`config.mk`:
```
export PLATFORM = asap7
export DESIGN_NAME = multicycle_ctrl
export DESIGN_NICKNAME = d
export VERILOG_FILES = /design/src/rtl/ctrl_pkg.sv /design/src/rtl/multicycle_ctrl_opdecode.sv /design/src/rtl/multicycle_ctrl.sv
export SDC_FILE = /design/constraint.sdc
export NUM_CORES = 1
export LEC_CHECK = 0
export BUFFER_PORTS_ARGS = -buffer_cell BUFx3_ASAP7_75t_R
export CAP_MARGIN = 20
export CORE_ASPECT_RATIO = 1.75
export CORE_MARGIN = 1
export CORE_UTILIZATION = 45
export CORNER = TC
export DETAILED_ROUTE_END_ITERATION = 12
export GPL_TIMING_DRIVEN = 0
export PLACE_DENSITY = 0.69
export SYNTH_ARGS = -nofsm -noshare
export SYNTH_HDL_FRONTEND = slang
export SYNTH_SLANG_ARGS = --single-unit
export TNS_END_PERCENT = 50
```
`constraint.sdc`:
```
# times in ps, capacitances in fF
create_clock -name clk -period 350 [get_ports clk]
set_clock_uncertainty 5 [all_clocks]
set_input_delay 52.5 -clock clk [delete_from_list [all_inputs] [get_ports clk]]
set_output_delay 52.5 -clock clk [all_outputs]
set_load 2 [all_outputs]
```
`src/rtl/ctrl_pkg.sv`:
```
// Shared types and constants for the multi-cycle integer-core controller.
// Enum encodings are fixed because alu_op leaves the block as a raw 4-bit code.
package ctrl_pkg;

    typedef enum logic [3:0] {
        ALU_ADD   = 4'd0,
        ALU_SUB   = 4'd1,
        ALU_SLL   = 4'd2,
        ALU_SLT   = 4'd3,
        ALU_SLTU  = 4'd4,
        ALU_XOR   = 4'd5,
        ALU_SRL   = 4'd6,
        ALU_SRA   = 4'd7,
        ALU_OR    = 4'd8,
        ALU_AND   = 4'd9,
        ALU_PASSB = 4'd10
    } alu_op_t;

    typedef enum logic [2:0] {
        IDLE   = 3'd0,
        FETCH  = 3'd1,
        DECODE = 3'd2,
        EXEC   = 3'd3,
        WB     = 3'd4,
        TRAP   = 3'd5
    } state_t;

    localparam logic [6:0] OP_R     = 7'b0110011;
    localparam logic [6:0] OP_I     = 7'b0010011;
    localparam logic [6:0] OP_LUI   = 7'b0110111;
    localparam logic [6:0] OP_AUIPC = 7'b0010111;

    localparam logic [6:0] F7_ZERO  = 7'b0000000;
    localparam logic [6:0] F7_ALT   = 7'b0100000;

endpackage

```
`src/rtl/multicycle_ctrl_opdecode.sv`:
```
// Combinational instruction classifier: turns opcode/funct3/funct7 into ALU
// controls plus a legality flag. The FSM decides when to capture the result.
module ctrl_opdecode
    import ctrl_pkg::*;
(
    input  logic [6:0] opcode,
    input  logic [2:0] funct3,
    input  logic [6:0] funct7,
    output logic [3:0] alu_op,
    output logic       op_a_pc,
    output logic       op_b_imm,
    output logic       imm_u,
    output logic       legal
);

    alu_op_t f3_op;
    alu_op_t op_sel;
    logic    f7_zero;
    logic    f7_alt;

    assign f7_zero = (funct7 == F7_ZERO);
    assign f7_alt  = (funct7 == F7_ALT);
    assign alu_op  = op_sel;

    // funct3 mapping shared by R and I types; only SRL/SRA looks at funct7 here.
    always_comb begin
        f3_op = ALU_ADD;
        case (funct3)
            3'b000: f3_op = ALU_ADD;
            3'b001: f3_op = ALU_SLL;
            3'b010: f3_op = ALU_SLT;
            3'b011: f3_op = ALU_SLTU;
            3'b100: f3_op = ALU_XOR;
            3'b101: f3_op = funct7[5] ? ALU_SRA : ALU_SRL;
            3'b110: f3_op = ALU_OR;
            3'b111: f3_op = ALU_AND;
            default: f3_op = ALU_ADD;
        endcase
    end

    always_comb begin
        op_sel   = ALU_ADD;
        op_a_pc  = 1'b0;
        op_b_imm = 1'b0;
        imm_u    = 1'b0;
        legal    = 1'b0;
        case (opcode)
            OP_R: begin
                legal  = f7_zero || (f7_alt && (funct3 == 3'b000 || funct3 == 3'b101));
                op_sel = (funct3 == 3'b000 && funct7[5]) ? ALU_SUB : f3_op;
            end
            OP_I: begin
                // funct7 is really imm[11:5]; it only matters for the shifts.
                op_b_imm = 1'b1;
                op_sel   = f3_op;
                case (funct3)
                    3'b001:  legal = f7_zero;
                    3'b101:  legal = f7_zero || f7_alt;
                    default: legal = 1'b1;
                endcase
            end
            OP_LUI: begin
                op_sel   = ALU_PASSB;
                op_b_imm = 1'b1;
                imm_u    = 1'b1;
                legal    = 1'b1;
            end
            OP_AUIPC: begin
                op_sel   = ALU_ADD;
                op_a_pc  = 1'b1;
                op_b_imm = 1'b1;
                imm_u    = 1'b1;
                legal    = 1'b1;
            end
            default: legal = 1'b0;
        endcase
    end

endmodule

```
`src/rtl/multicycle_ctrl.sv`:
```
// Multi-cycle control FSM: FETCH -> DECODE -> EXEC -> WB per instruction,
// with a fetch timeout, sticky error flags and a retired-instruction counter.
module multicycle_ctrl
    import ctrl_pkg::*;
#(
    parameter int CNT_W         = 32,
    parameter int FETCH_TIMEOUT = 16
) (
    input  logic             clk,
    input  logic             reset,
    input  logic             run,
    output logic             imem_req,
    input  logic             imem_ack,
    output logic             ir_load,
    input  logic [6:0]       opcode,
    input  logic [2:0]       funct3,
    input  logic [6:0]       funct7,
    output logic [3:0]       alu_op,
    output logic             op_a_pc,
    output logic             op_b_imm,
    output logic             imm_u,
    output logic             reg_we,
    output logic             pc_en,
    output logic             busy,
    output logic             illegal,
    output logic             fetch_err,
    output logic [CNT_W-1:0] retired
);

    localparam int TO_W    = (FETCH_TIMEOUT > 1) ? $clog2(FETCH_TIMEOUT) : 1;
    localparam int TO_LAST = (FETCH_TIMEOUT > 0) ? FETCH_TIMEOUT - 1 : 0;
    localparam logic [TO_W-1:0] TO_LAST_V = TO_W'(TO_LAST);

    state_t           state_q, state_d;
    logic [TO_W-1:0]  to_cnt_q, to_cnt_d;
    logic [CNT_W-1:0] retired_q, retired_d;
    alu_op_t          alu_op_q, alu_op_d;
    logic             op_a_pc_q, op_a_pc_d;
    logic             op_b_imm_q, op_b_imm_d;
    logic             imm_u_q, imm_u_d;
    logic             illegal_q, illegal_d;
    logic             fetch_err_q, fetch_err_d;

    logic [3:0]       dec_alu_op;
    logic             dec_a_pc;
    logic             dec_b_imm;
    logic             dec_imm_u;
    logic             dec_legal;

    ctrl_opdecode u_opdecode (
        .opcode   (opcode),
        .funct3   (funct3),
        .funct7   (funct7),
        .alu_op   (dec_alu_op),
        .op_a_pc  (dec_a_pc),
        .op_b_imm (dec_b_imm),
        .imm_u    (dec_imm_u),
        .legal    (dec_legal)
    );

    always_comb begin
        state_d     = state_q;
        to_cnt_d    = to_cnt_q;
        retired_d   = retired_q;
        alu_op_d    = alu_op_q;
        op_a_pc_d   = op_a_pc_q;
        op_b_imm_d  = op_b_imm_q;
        imm_u_d     = imm_u_q;
        illegal_d   = illegal_q;
        fetch_err_d = fetch_err_q;
        case (state_q)
            IDLE: begin
                if (run) state_d = FETCH;
            end
            FETCH: begin
                if (imem_ack) begin
                    state_d  = DECODE;
                    to_cnt_d = '0;
                end else if (FETCH_TIMEOUT != 0) begin
                    if (to_cnt_q == TO_LAST_V) begin
                        fetch_err_d = 1'b1;
                        state_d     = TRAP;
                        to_cnt_d    = '0;
                    end else begin
                        to_cnt_d = to_cnt_q + 1'b1;
                    end
                end
            end
            DECODE: begin
                if (dec_legal) begin
                    alu_op_d   = alu_op_t'(dec_alu_op);
                    op_a_pc_d  = dec_a_pc;
                    op_b_imm_d = dec_b_imm;
                    imm_u_d    = dec_imm_u;
                    state_d    = EXEC;
                end else begin
                    illegal_d = 1'b1;
                    state_d   = TRAP;
                end
            end
            EXEC: state_d = WB;
            WB: begin
                // Controls drop back to zero once the instruction retires.
                retired_d  = retired_q + CNT_W'(1);
                alu_op_d   = ALU_ADD;
                op_a_pc_d  = 1'b0;
                op_b_imm_d = 1'b0;
                imm_u_d    = 1'b0;
                state_d    = run ? FETCH : IDLE;
            end
            TRAP: state_d = TRAP;
            default: state_d = IDLE;
        endcase
    end

    always_ff @(posedge clk) begin
        if (reset) begin
            state_q     <= IDLE;
            to_cnt_q    <= '0;
            retired_q   <= '0;
            alu_op_q    <= ALU_ADD;
            op_a_pc_q   <= 1'b0;
            op_b_imm_q  <= 1'b0;
            imm_u_q     <= 1'b0;
            illegal_q   <= 1'b0;
            fetch_err_q <= 1'b0;
        end else begin
            state_q     <= state_d;
            to_cnt_q    <= to_cnt_d;
            retired_q   <= retired_d;
            alu_op_q    <= alu_op_d;
            op_a_pc_q   <= op_a_pc_d;
            op_b_imm_q  <= op_b_imm_d;
            imm_u_q     <= imm_u_d;
            illegal_q   <= illegal_d;
            fetch_err_q <= fetch_err_d;
        end
    end

    assign imem_req  = (state_q == FETCH);
    assign ir_load   = (state_q == FETCH) && imem_ack;
    assign reg_we    = (state_q == WB);
    assign pc_en     = (state_q == WB);
    assign busy      = (state_q != IDLE) && (state_q != TRAP);
    assign alu_op    = alu_op_q;
    assign op_a_pc   = op_a_pc_q;
    assign op_b_imm  = op_b_imm_q;
    assign imm_u     = imm_u_q;
    assign illegal   = illegal_q;
    assign fetch_err = fetch_err_q;
    assign retired   = retired_q;

endmodule

```
==> flow_metrics.tcl, run 1 <==
set metrics [dict create \
    status "finished clean" \
    worstPathCellList "OR4x1 -> OR5x1 -> OR5x1 -> OR4x1 -> XNOR2x1 -> AND2x4" \
    drt_first_pass_iters 3 \
    die_area_sq_um 126 \
    vias 2734 \
    hold_path_class "in2reg" \
    ys_seq_area_share_pct 37.2 \
    clk_path_buf_depth 2 \
    wl_m4_um 59 \
    cp-end-kind "register" \
    netlist_area_sq_um 37.7 \
    cts-root-buf "BUFx4" \
    grt_usage_pct 7.38 \
    grt-ovfl-total 0 \
    drc_errors 0 \
    setup_slack_ps 6.45 \
    cp-start-kind "register" \
    drt-initial-drc-count 31 \
    drt-total-wl_um 724 \
    rsz0062_at_grt "true" \
    postCtsHoldBufs 0 \
    cts_tree "done" \
    p_per_area_nw_per_um2 5890 \
    numCtsBuffers 5 \
    yosys_warnings 1 \
    cp_slowest_cell "DFFHQNx2" \
    place_congestion 0.539 \
    coreArea_sq_um 81.5 \
    synth.avg_cell_area_sq_um 0.121 \
    finalSetupViolCount 0 \
    regToRegStartpoint "retired[12]" \
    path_clk_slew_ps 28 \
    numPortBuffers 65 \
    rrSetupSlack_ps 6 \
    drive_gt1_share_pct 37.6 \
    peakVddDrop_v 0.00164 \
    grt_pass1_wl_um 1180 \
    numClockSinks 48 \
    fin_area_sq_um 47.2 \
    rr_worst_depth 6 \
    diodes 0 \
    die_y_um 14.1 \
    final_nets 411 \
    drv_cap 0 \
    synth.distinct_cells 28 \
    cpPeakStageDelay_ps 73 \
    synthToLayoutAreaGrowth_pct 25.4 \
    grt_max_degree 16 \
    final_cell_mix "BUFx3, INVx1, DFFHQNx1" \
    initial_utilization_pct 46.2 \
    via_per_inst 5.71 \
    worst_slew_pin_slew_ps 76.4 \
    endpoint "retired[23]" \
    critPathLaunch "retired[12]" \
    instances_no_fill 479 \
    power_leakage_nw 48.6 \
    final_common_cell "BUFx3" \
    cp.required_ps 392 \
    fmax_ghz 2.91 \
    synthCells 312 \
    rows 44 \
    maxSlewHeadroom_pct 76.1 \
    cp_top_family "simple AND/OR/NAND/NOR gates" \
    die_x_um 8.92 \
    cp.depth 6 \
    ys_seq_elements 48 \
    critPathMaxFanout 5 \
    r2r-end "retired[23]" \
    htree_levels 2 \
    ant_nets 0 \
    worstSetupPathType "reg2reg" \
    wl_m3_um 396 \
    m2_length_um 241 \
    grt_pass1_vias 2738 \
    power_w 0.000278 \
    post-dp-hpwl_um 594 \
    pin_count 67 \
    drt-wirelength-per-cell_um 1.51 \
    period_needed_ps 344 \
    clock_latency_ps 59 \
    cp_num_buf_inv 0 \
    syn_nets 333 \
    hold_viol 0 \
    dp_slack_ps 1.61 \
    slew_violations 0 \
    place_area_sq_um 45.9 \
    fin_crit_sh_pct 98.2 \
    top_layer "M5" \
    dp_cells 465 \
    worstPathArrival_ps 386 \
]
-- where the power goes --
| part | internal (W) | total [W] | leakage (nW) | switching (W) |
|---|---|---|---|---|
| clock network | 0.0000296 | 0.0000832 | 0.827 | 0.0000536 |
| logic | 0.0000147 | 0.0000309 | 37.2 | 0.0000162 |
| registers | 0.000163 | 0.000164 | 10.6 | 0.00000126 |
| total | 0.000207 | 0.000278 | 48.6 | 0.0000711 |
-- sequential cells by signal, indices dropped and copies added (netlist names) --
register   flops
alu_op         4
fetch_err      1
illegal        1
imm_u          1
op_a_pc        1
op_b_imm       1
retired       32
state_q        3
to_cnt_q       4
-- worst min-delay path by stage --
stage                          from    endpoint  cells past startpoint
after floorplan           alu_op[1]   alu_op[1]                      2
after global placement    alu_op[0]   alu_op[0]                      2
after detailed placement  alu_op[3]   alu_op[3]                      2
after CTS                  imem_ack  state_q[0]                      3
after global routing       imem_ack  state_q[0]                      3
final                      imem_ack  state_q[0]                      3
-- worst reg2reg max path, stage delays in order, from the launching register on --
cell	delay, ps
DFFHQNx2	73
OR4x1	56
OR5x1	52
OR5x1	58
OR4x1	51
XNOR2x1	17
AND2x4	21
-- per-stage QoR --
step                TNS (ps)  hold WS [ps]  util (%)
global placement           0          60.8      56.4
detailed placement         0          61.3      56.4
CTS                    -5.24          22.1      57.3
floorplan                  0          58.8         -
finish                     0          23.3      57.9
global route          -0.456          21.0      57.9
-- cell type report --
| type | instances | area [sq um] |
|---|---|---|
| buffer | 11 | 0.875 |
| timing repair buffer | 71 | 6.21 |
| fill | 483 | 34.3 |
| sequential | 48 | 14.0 |
| inverter | 59 | 2.60 |
| multi-input combinational | 194 | 20.2 |
| clock inverter | 3 | 0.219 |
| tap | 88 | 2.57 |
| clock buffer | 5 | 0.510 |
-- cells by family (layout without fill, tap and decap cells) --
group / after synthesis / after routing / synth area share [%]
and+or+nand+nor: 131 / 131 / 32.5
buffers and inverters: 70 / 149 / 9.18
DFF: 48 / 48 / 37.2
AOI/OAI and AO/OA: 47 / 47 / 14.1
xor gates and xnor gates: 16 / 16 / 7.05
-- metal layers --
| metal | up-vias | track usage [%] |
|---|---|---|
| M1 | 1178 | - |
| M2 | 1428 | 12.7 |
| M3 | 96 | 16.8 |
| M4 | 32 | 3.27 |
| M5 | 0 | 2.82 |
| M6 | 0 | 0 |
| M7 | - | 0 |
-- synth_stat cells --
master    instances  share of area, %
INVx1            59               6.9
DFFHQNx1         48                37
OR3x1            25               5.8
AND3x1           23               5.3
AND2x2           18               4.2
NAND2x1          18               4.2
OR4x1            14               3.8
AO21x1           11               2.6
OA21x2           11               3.0
BUFx2            10               1.9
OAI21x1          10               3.1
OR2x2             9               2.1
XNOR2x2           9               3.8
AOI21x1           8               2.5
NOR2x1            8               1.9
XNOR2x1           6               2.8
OR5x1             5               1.5
AND5x1            4               1.2
AND4x1            3              0.81
OA211x2           3              0.93
AND2x4            2              0.77
AOI221x1          2               1.1
AO221x1           1              0.39
AO31x2            1              0.62
BUFx6f            1              0.39
NAND3x1           1              0.43
NOR3x1            1              0.43
XOR2x2            1              0.43
-- timing repair --
| action | CTS | global route |
|---|---|---|
| pin swaps | 0 | 2 |
| gates resized for setup | 1 | 2 |
| endpoints found under the setup margin | 2 | 7 |
| gates cloned | 0 | 0 |
| setup buffers | 0 | 6 |
No activity file was read; power rests on OpenSTA's default activity.
==> run 2, diff against run 1 <==
Settings changed: CORE_ASPECT_RATIO 1.75 to not set.
==> run 2 against run 1 <==
- register-to-register slack hardly changed
- via count hardly changed
- power is 4.0% higher
- global-route usage is 0.42 points lower
- die area is 1.1% lower
- sequential share of layout area is 0.13 points higher
- critical path depth is 1 higher
- critical path type unchanged
==> flow_metrics.tcl, run 2 (same netlist as run 1, synthesis figures left out) <==
set metrics [dict create \
    power_w 0.000289 \
    drive_gt1_share_pct 37.8 \
    instances_no_fill 460 \
    grt-ovfl-total 0 \
    numClockSinks 48 \
    worstPathArrival_ps 386 \
    whs_ps 19.8 \
    r2r-end "retired[29]" \
    numCtsBuffers 5 \
    drt-initial-drc-count 77 \
    cp-end-kind "register" \
    final_common_cell "BUFx3" \
    place_congestion 0.524 \
    numPortBuffers 65 \
    critPathLaunch "retired[12]" \
    rr_worst_depth 7 \
    die_y_um 11.1 \
    grt_pass1_wl_um 1150 \
    worstSetupPathType "reg2reg" \
    path_clk_slew_ps 48 \
    final_nets 414 \
    status "finished clean" \
    vias 2736 \
    period_needed_ps 344 \
    grt_pass1_vias 2654 \
    clock_latency_ps 58 \
    rrSetupSlack_ps 6 \
    drc_errors 0 \
    cp-start-kind "register" \
    fmax_ghz 2.90 \
    post-dp-hpwl_um 532 \
    rows 33 \
    drt_first_pass_iters 3 \
    endpoint "retired[29]" \
    regToRegStartpoint "retired[12]" \
    power_leakage_nw 49.4 \
    place_area_sq_um 45.3 \
    die_x_um 11.1 \
    drt-total-wl_um 688 \
    postLayoutCoreUtil_pct 58.1 \
    hold_viol 0 \
    grt_max_degree 16 \
    critPathMaxFanout 9 \
    initial_utilization_pct 46.6 \
    fin_area_sq_um 47.0 \
    final_cell_mix "BUFx3, INVx1, DFFHQNx1" \
    maxSlewHeadroom_pct 76.8 \
    grt_usage_pct 6.95 \
    htree_levels 2 \
    coreArea_sq_um 80.8 \
    clk_path_buf_depth 2 \
    p_per_area_nw_per_um2 6160 \
    pin_count 67 \
    die_area_sq_um 124 \
    worst_slew_pin_slew_ps 74.3 \
    via_per_inst 5.95 \
    diodes 0 \
    largest_register_ff_count 32 \
    wl_m4_um 61 \
    fillers 468 \
    slew_violations 0 \
    cp.required_ps 392 \
    hold_path_class "in2reg" \
    peakVddDrop_v 0.00183 \
    cts-root-buf "BUFx2" \
    fin_crit_sh_pct 98.4 \
    finalSetupViolCount 0 \
    synthToLayoutAreaGrowth_pct 24.7 \
    drt-wirelength-per-cell_um 1.50 \
    drv_cap 0 \
    ant_nets 0 \
    m2_length_um 277 \
    wl_m3_um 328 \
    cts_tree "done" \
    dp_cells 443 \
]
## run 2: cell types whose count changed in the layout (fill, tap and decap cells not counted)
cell	change
BUFx3	+3
BUFx10	+2
BUFx2	+5
DFFHQNx1	+1
INVx5	+1
DFFHQNx2	-1
BUFx4	-5
INVx3	-3
## run 2: layout make-up
class / count / area (sq um) / area share (%)
multi-input cells: 194 / 20.2 / 43.1
flip-flops and latches: 48 / 14.0 / 29.8
repair buffers: 74 / 6.47 / 13.8
inverters: 59 / 2.60 / 5.53
well taps: 66 / 1.92 / 4.10
plain buffers: 11 / 0.875 / 1.86
clock buffers: 7 / 0.773 / 1.65
clock inverters: 1 / 0.102 / 0.217
## run 2: power by group
group,leakage [nW],internal (W),switching (W)
clock network,1.08,0.0000405,0.0000541
logic,37.8,0.0000149,0.0000161
registers,10.5,0.000162,0.00000125
total,49.4,0.000218,0.0000715
## run 2: worst min path at each step
stage | from | endpoint | depth (start not counted)
2_1_floorplan | alu_op[1] | alu_op[1] | 2
3_3_place_gp | alu_op[0] | alu_op[0] | 2
3_5_place_dp | alu_op[1] | alu_op[1] | 2
4_1_cts | imem_ack | state_q[0] | 3
5_1_grt | imem_ack | state_q[0] | 3
6_report | imem_ack | state_q[0] | 3
## run 2: repair_timing
action                     in CTS  in global routing
pin swaps                       3                  4
gates cloned                    0                  0
setup endpoints to repair       3                  7
setup buffers                   0                  9
resized for setup               1                  1
hold buffers                    0                  0
## run 2: worst max-delay path, cell delays in order (launching register included)
cell and delay (ps):
DFFHQNx1 75, OR4x1 56, OR4x1 44, OR5x1 49, BUFx6f 24, OR4x1 41, XNOR2x1 16, AND2x4 21
## run 2: layer usage
layer | vias up | part of all wire [%] | global-route usage, %
M4 | 27 | 8.9 | 3.23
M7 | - | 0 | 0
M6 | 0 | 0 | 0
M2 | 1411 | 40 | 15.4
M3 | 114 | 48 | 13.6
M1 | 1184 | - | -
M5 | 0 | 2.8 | 1.63
## run 2: per-stage QoR
stage	setup WS, ps	TNS (ps)
5_1_grt	-0.757	-1.47
3_3_place_gp	5.50	0
2_1_floorplan	16.7	0
6_report	5.61	0
3_5_place_dp	5.15	0
4_1_cts	-5.55	-5.55
==> run 3, diff against run 2 <==
Settings changed: RECOVER_POWER set to 100.
==> run 3 against run 2 <==
- critical path depth is the same
- sequential cell count is the same
- setup slack lost 0.81 ps
- power shrank 0.21%
- sequential power is essentially flat
- die area is the same
- hold slack lost 0.88 ps
- register-to-register slack is essentially flat
- clock-buffer cell count is the same
- via count grew 0.44%
- largest cell class unchanged
- largest power group unchanged
==> flow_metrics.tcl, run 3 (same netlist as run 1, synthesis figures left out) <==
set metrics [dict create \
    status "finished clean" \
    clock_latency_ps 59 \
    finalSetupViolCount 0 \
    post-dp-hpwl_um 532 \
    period_needed_ps 345 \
    final_cell_mix "BUFx2, INVx1, DFFHQNx1" \
    htree_levels 2 \
    pin_count 67 \
    grt_pass1_wl_um 1150 \
    fin_tns_setup_ps 0 \
    drt-initial-drc-count 78 \
    slew_violations 0 \
    critPathMaxFanout 9 \
    diodes 0 \
    rr_worst_depth 7 \
    regToRegStartpoint "retired[12]" \
    hold_path_end "state_q[0]" \
    numCtsBuffers 5 \
    rrSetupSlack_ps 5 \
    die_y_um 11.1 \
    maxSlewHeadroom_pct 76.6 \
    setup_slack_ps 4.80 \
    grt_pass1_vias 2654 \
    drc_errors 0 \
    hold_depth 3 \
    r2r-end "retired[29]" \
    clk_path_buf_depth 2 \
    rows 33 \
    hold_path_class "in2reg" \
    final_nets 414 \
    cts_tree "done" \
    die_area_sq_um 124 \
    dp_slack_ps 5.15 \
    postCtsHoldBufs 0 \
    vias 2748 \
    cts-root-buf "BUFx2" \
    final_common_cell "BUFx2" \
    drt-total-wl_um 690 \
    grt_max_degree 16 \
    peakVddDrop_v 0.00182 \
    coreArea_sq_um 80.8 \
    drt_first_pass_iters 3 \
    numPortBuffers 65 \
    grt_usage_pct 6.95 \
    worstHoldStart "imem_ack" \
    drt-wirelength-per-cell_um 1.50 \
    grt-ovfl-total 0 \
    worstPathArrival_ps 387 \
    fmax_ghz 2.90 \
    initial_utilization_pct 46.6 \
    hold_viol 0 \
    power_leakage_nw 46.3 \
    worstSetupPathType "reg2reg" \
    cp-start-kind "register" \
    numClockSinks 48 \
    drive_gt1_share_pct 37.8 \
    wl_m3_um 328 \
    drv_cap 0 \
    fin_crit_sh_pct 98.6 \
    place_congestion 0.524 \
    cp-end-kind "register" \
    worst_slew_pin_slew_ps 74.8 \
    path_clk_slew_ps 49 \
    p_per_area_nw_per_um2 6240 \
    cp.required_ps 392 \
    synthToLayoutAreaGrowth_pct 22.8 \
    largest_register_ff_count 32 \
    die_x_um 11.1 \
    via_per_inst 5.97 \
    m2_length_um 286 \
    wl_m4_um 56 \
    ant_nets 0 \
]
run 3: final cells by class:
class	instances	area (sq um)
multi-input cells	194	20.2
well taps	66	1.92
fillers	472	34.6
clock inverters	1	0.102
repair buffers	74	5.77
plain buffers	11	0.875
clock buffers	7	0.773
inverters	59	2.60
flip-flops and latches	48	14.0
run 3: timing repair:
action,4_1_cts,5_1_grt
setup buffers,0,9
gates resized for setup,1,1
setup endpoints to repair,3,7
pin swaps,3,4
run 3: per-stage QoR:
step	std cells	hold slack, ps	util [%]	total power (W)	instance area, sq um
2_1_floorplan	312	58.8	-	0.000191	37.7
3_3_place_gp	443	60.7	56.0	0.000202	45.3
5_1_grt	460	16.8	57.2	0.000296	46.3
6_report	460	18.9	57.2	0.000288	46.3
3_5_place_dp	443	61.3	56.0	0.000202	45.3
4_1_cts	451	18.1	57.1	0.000290	46.2
run 3: how the worst max path moves through the flow:
stage	start	end
final	retired[12]	retired[29]
after global routing	retired[12]	retired[29]
after CTS	retired[12]	retired[23]
after detailed placement	retired[12]	retired[23]
after global placement	retired[12]	retired[23]
after floorplan	retired[12]	retired[29]
run 3: worst max-delay path: stages (launching register included):
cell,delay (ps)
DFFHQNx1,76
OR4x1,56
OR4x1,44
OR5x1,49
BUFx6f,24
OR4x1,41
XNOR2x1,16
AND2x4,21
run 3: where the power goes:
part           switching [W]   total, W  internal [W]
clock              0.0000542  0.0000946     0.0000405
sequential        0.00000125   0.000164      0.000162
combinational      0.0000161  0.0000304     0.0000143
run 3: per-layer routing:
metal / track usage, % / share of wire (%) / up-vias
M6: 0 / 0 / 0
M2: 15.4 / 41 / 1413
M1: - / - / 1184
M5: 1.63 / 2.9 / 0
M3: 13.6 / 48 / 124
M7: 0 / 0 / -
M4: 3.23 / 8.1 / 27
